--- src/rtl/test_controller_down_counter.sv ---
// Loadable down counter with a zero flag; holds at zero.
module down_counter #(
    parameter int unsigned WIDTH = 32
) (
    input  logic             clk,
    input  logic             rst,
    input  logic             load,
    input  logic [WIDTH-1:0] load_value,
    input  logic             enable,
    output logic             zero
);

    logic [WIDTH-1:0] count;

    always_ff @(posedge clk) begin
        if (rst) begin
            count <= '0;
        end else if (load) begin
            count <= load_value;
        end else if (enable && (count != '0)) begin
            count <= count - 1'b1;
        end
    end

    assign zero = (count == '0);

endmodule

--- config.mk ---
export PLATFORM = ihp-sg13g2
export DESIGN_NAME = down_counter
export DESIGN_NICKNAME = d
export VERILOG_FILES = /design/src/rtl/test_controller_down_counter.sv
export SDC_FILE = /design/constraint.sdc
export NUM_CORES = 1
export LEC_CHECK = 0
export BUFFER_PORTS_ARGS = -buffer_cell sg13g2_buf_2
export CORE_UTILIZATION = 40
export DETAILED_ROUTE_END_ITERATION = 16
export PLACE_DENSITY_LB_ADDON = 0.25
export SLEW_MARGIN = 25
export SYNTH_ARGS = -nofsm -noshare
export SYNTH_HDL_FRONTEND = slang
export SYNTH_SLANG_ARGS = --single-unit
--- constraint.sdc ---
create_clock -name clk -period 1.35 [get_ports clk]
set_clock_uncertainty 0.1 [all_clocks]
set_input_delay 0.0675 -clock clk [delete_from_list [all_inputs] [get_ports clk]]
set_output_delay 0.0675 -clock clk [all_outputs]
set_load 0.01 [all_outputs]
==> flow_summary.ini <==
[min_path]
hold_path_class = in2reg
worstHoldStart = load_value[18]

[clocking]
clock_path_buffers = 2
clkTransAtPathRegs_ns = 0.04
clock_sinks = 32
cts_buffers = 9
cts_tree = built
clock_latency_ns = 0.23
h-tree-depth = 3
root_buffer = buf_4

[route]
totalWireLength_mm = 8.17
drtIter0Drc = 120
drc_errors = 0
wl_metal4_um = 261
route.metal3.wl_mm = 3.45
post_drt_via_cell_ratio = 5.24
post_drt_wl_per_cell_um = 19.6
first_pass_iters = 4
metal2_length_mm = 4.40
num_vias = 2186
antenna_left = 0

[logic_synthesis]
synth.ff_latch_count = 32
yosys.area_share.simple_pct = 27.1
yosys.area.top_type = dfrbpq_1
synth_area_leaders = dfrbpq_1, o21ai_1, a21oi_1, a221oi_1, xor2_1
avgSynthCellArea_sq_um = 15.7
seq_area_frac_synth_pct = 43.3
synthXorXnorAreaFrac_pct = 6.81
yosysWarnings = 1
synth-compound-area-share_pct = 16.1
synthMuxAreaShare_pct = 1.00
netlist.area_leader.share_pct = 43.3
synth.distinct_cells = 33
synthCells = 231
synth_comb_area_leader = simple AND/OR/NAND/NOR gates
syn_area_sq_um = 3620

[place]
place_area_sq_um = 4630
dp_hpwl_mm = 6.06
portBuffers = 36
pre_cts_slack_ns = -0.147
place.gp.congestion = 0.470

[die]
rows = 24
start_util_pct = 42.2
ios = 37
dieArea_sq_um = 16900
die_w_um = 130
n_tap_cell = 0
chipHeight_um = 130
coreArea_sq_um = 8580

[global_route]
grt_pass1_wl_mm = 13.3
grt_max_degree = 9
grt_pass1_vias = 2273
grt_overflow = 0
antenna_found_initial = 0
grtUsageTotal_pct = 6.93

[pwr]
p_total_mw = 2.34
power.static_leakage_nw = 221
p_per_area_nw_per_um2 = 424
ir_drop_v = 0.00640

[critical_path]
endpoint_kind = flop
crit_fanout = 5
arrival_ns = 1.44
cp_slowest_cell = and4_2
worstPathRequired_ns = 1.35
r2r-start = count[0]
critPathKind = reg2reg
max_stage_delay_ns = 0.23
path_cells = nor4_2 > and4_1 > and4_2 > buf_1 > nand2_2 > xor2_1 > a21oi_1
startpoint_type = flop
critPathLaunch = count[0]

[outcome]
violations = negative setup slack
status = finished with violations

[layout]
antenna_cells = 0
final_common_cell = buf_1
fillers = 468
largest_reg_flops = 32
multiInputGateArea_sq_um = 1950
finalInstanceArea_sq_um = 5520
regMostFlops = count
most-common-layout-cells = buf_1, buf_2, tiehi
final_layout_size_suffix_gt1_share_pct = 19.9
seqCellArea_sq_um = 1570
reg.largest.list = count: 32 flops
layout.nets = 448
area_growth_pct = 52.4

[sta]
tightest_slew_ns = 0.297
finalCriticalPeriod_ns = 1.44
setup_viol = 31
min_period_over_period_pct = 107
finalMaxSlewViolations = 0
whs_ns = 0.0566
tns_ns = -1.43
fanout_violations = 0
clock.fmax_ghz = 0.695
hold_viol = 0
relSlewSlack_pct = 88.2
setup_ws_ns = -0.0880
rsz0062_at_grt = true

[job]
maxCapViolCount = 0
-- critical path, delay by kind of cell (launching register included) --
kind,cells,cell delay [ns]
buf+inv,1,0.09
simple gates,4,0.72
flops,1,0.19
compound gates,1,0.08
xor+xnor,1,0.13
-- metal layers --
layer / vias to the layer above / GRT usage, % / share of wire (%)
Metal5: - / 0 / 0.82
Metal3: 50 / 10.9 / 42
Metal2: 930 / 17.6 / 54
Metal1: 1201 / - / -
Metal4: 5 / 0 / 3.2
-- stage by stage --
stage                     util, %  std cells
after floorplan                 -        262
after global placement       53.9        361
after detailed placement     53.9        361
after CTS                    63.0        411
after global routing         64.4        417
final                        64.4        417
-- power breakdown --
group	total, mW	switching, mW	internal, mW
registers	1.38	0.0277	1.36
clock network	0.561	0.259	0.302
logic	0.396	0.191	0.204
-- layout make-up --
class | instances | share of cell area (%)
multi-input cells | 171 | 35.4
inverters | 14 | 1.61
flip-flops and latches | 32 | 28.5
tie cells | 32 | 4.20
repair buffers | 152 | 27.0
clock buffers | 16 | 3.29
-- synth_stat cells, drive strengths merged --
cell	n
nand2b	3
inv	14
nor2	19
a21oi	21
or4	3
buf	13
and3	4
or3	2
xor2	10
a221oi	10
dfrbpq	32
mux2	2
nor4	12
tiehi	1
o21ai	26
nand4	8
nand3	10
or2	1
nand2	8
a22oi	1
and2	3
xnor2	7
nand3b	3
and4	3
nor3	13
nor2b	2
-- what timing repair did --
item | in CTS | in global routing
hold buffers | 30 | 1
pin swaps | 28 | 19
setup buffers | 4 | 5
gates resized for setup | 10 | 13
hold endpoints to repair | 29 | 1
endpoints found under the setup margin | 33 | 33
-- worst paths after layout --
| check | depth (start not counted) | slack [ns] | end |
|---|---|---|---|
| setup / recovery | 7 | -0.09 | count[21] |
| hold / removal | 4 | 0.06 | count[18] |
| setup reg to reg | 7 | -0.09 | count[21] |
| hold reg to reg | 2 | 0.22 | count[31] |
-- kinds of logic (layout without fill, tap and decap cells) --
logic type,Yosys count,in the layout
AOI/OAI and AO/OA,58,58
DFF,32,32
other,1,32
and+or+nand+nor,94,94
buffers and inverters,27,182
xor gates and xnor gates,17,17
muxes,2,2
Power figures use the tool's default switching activity.
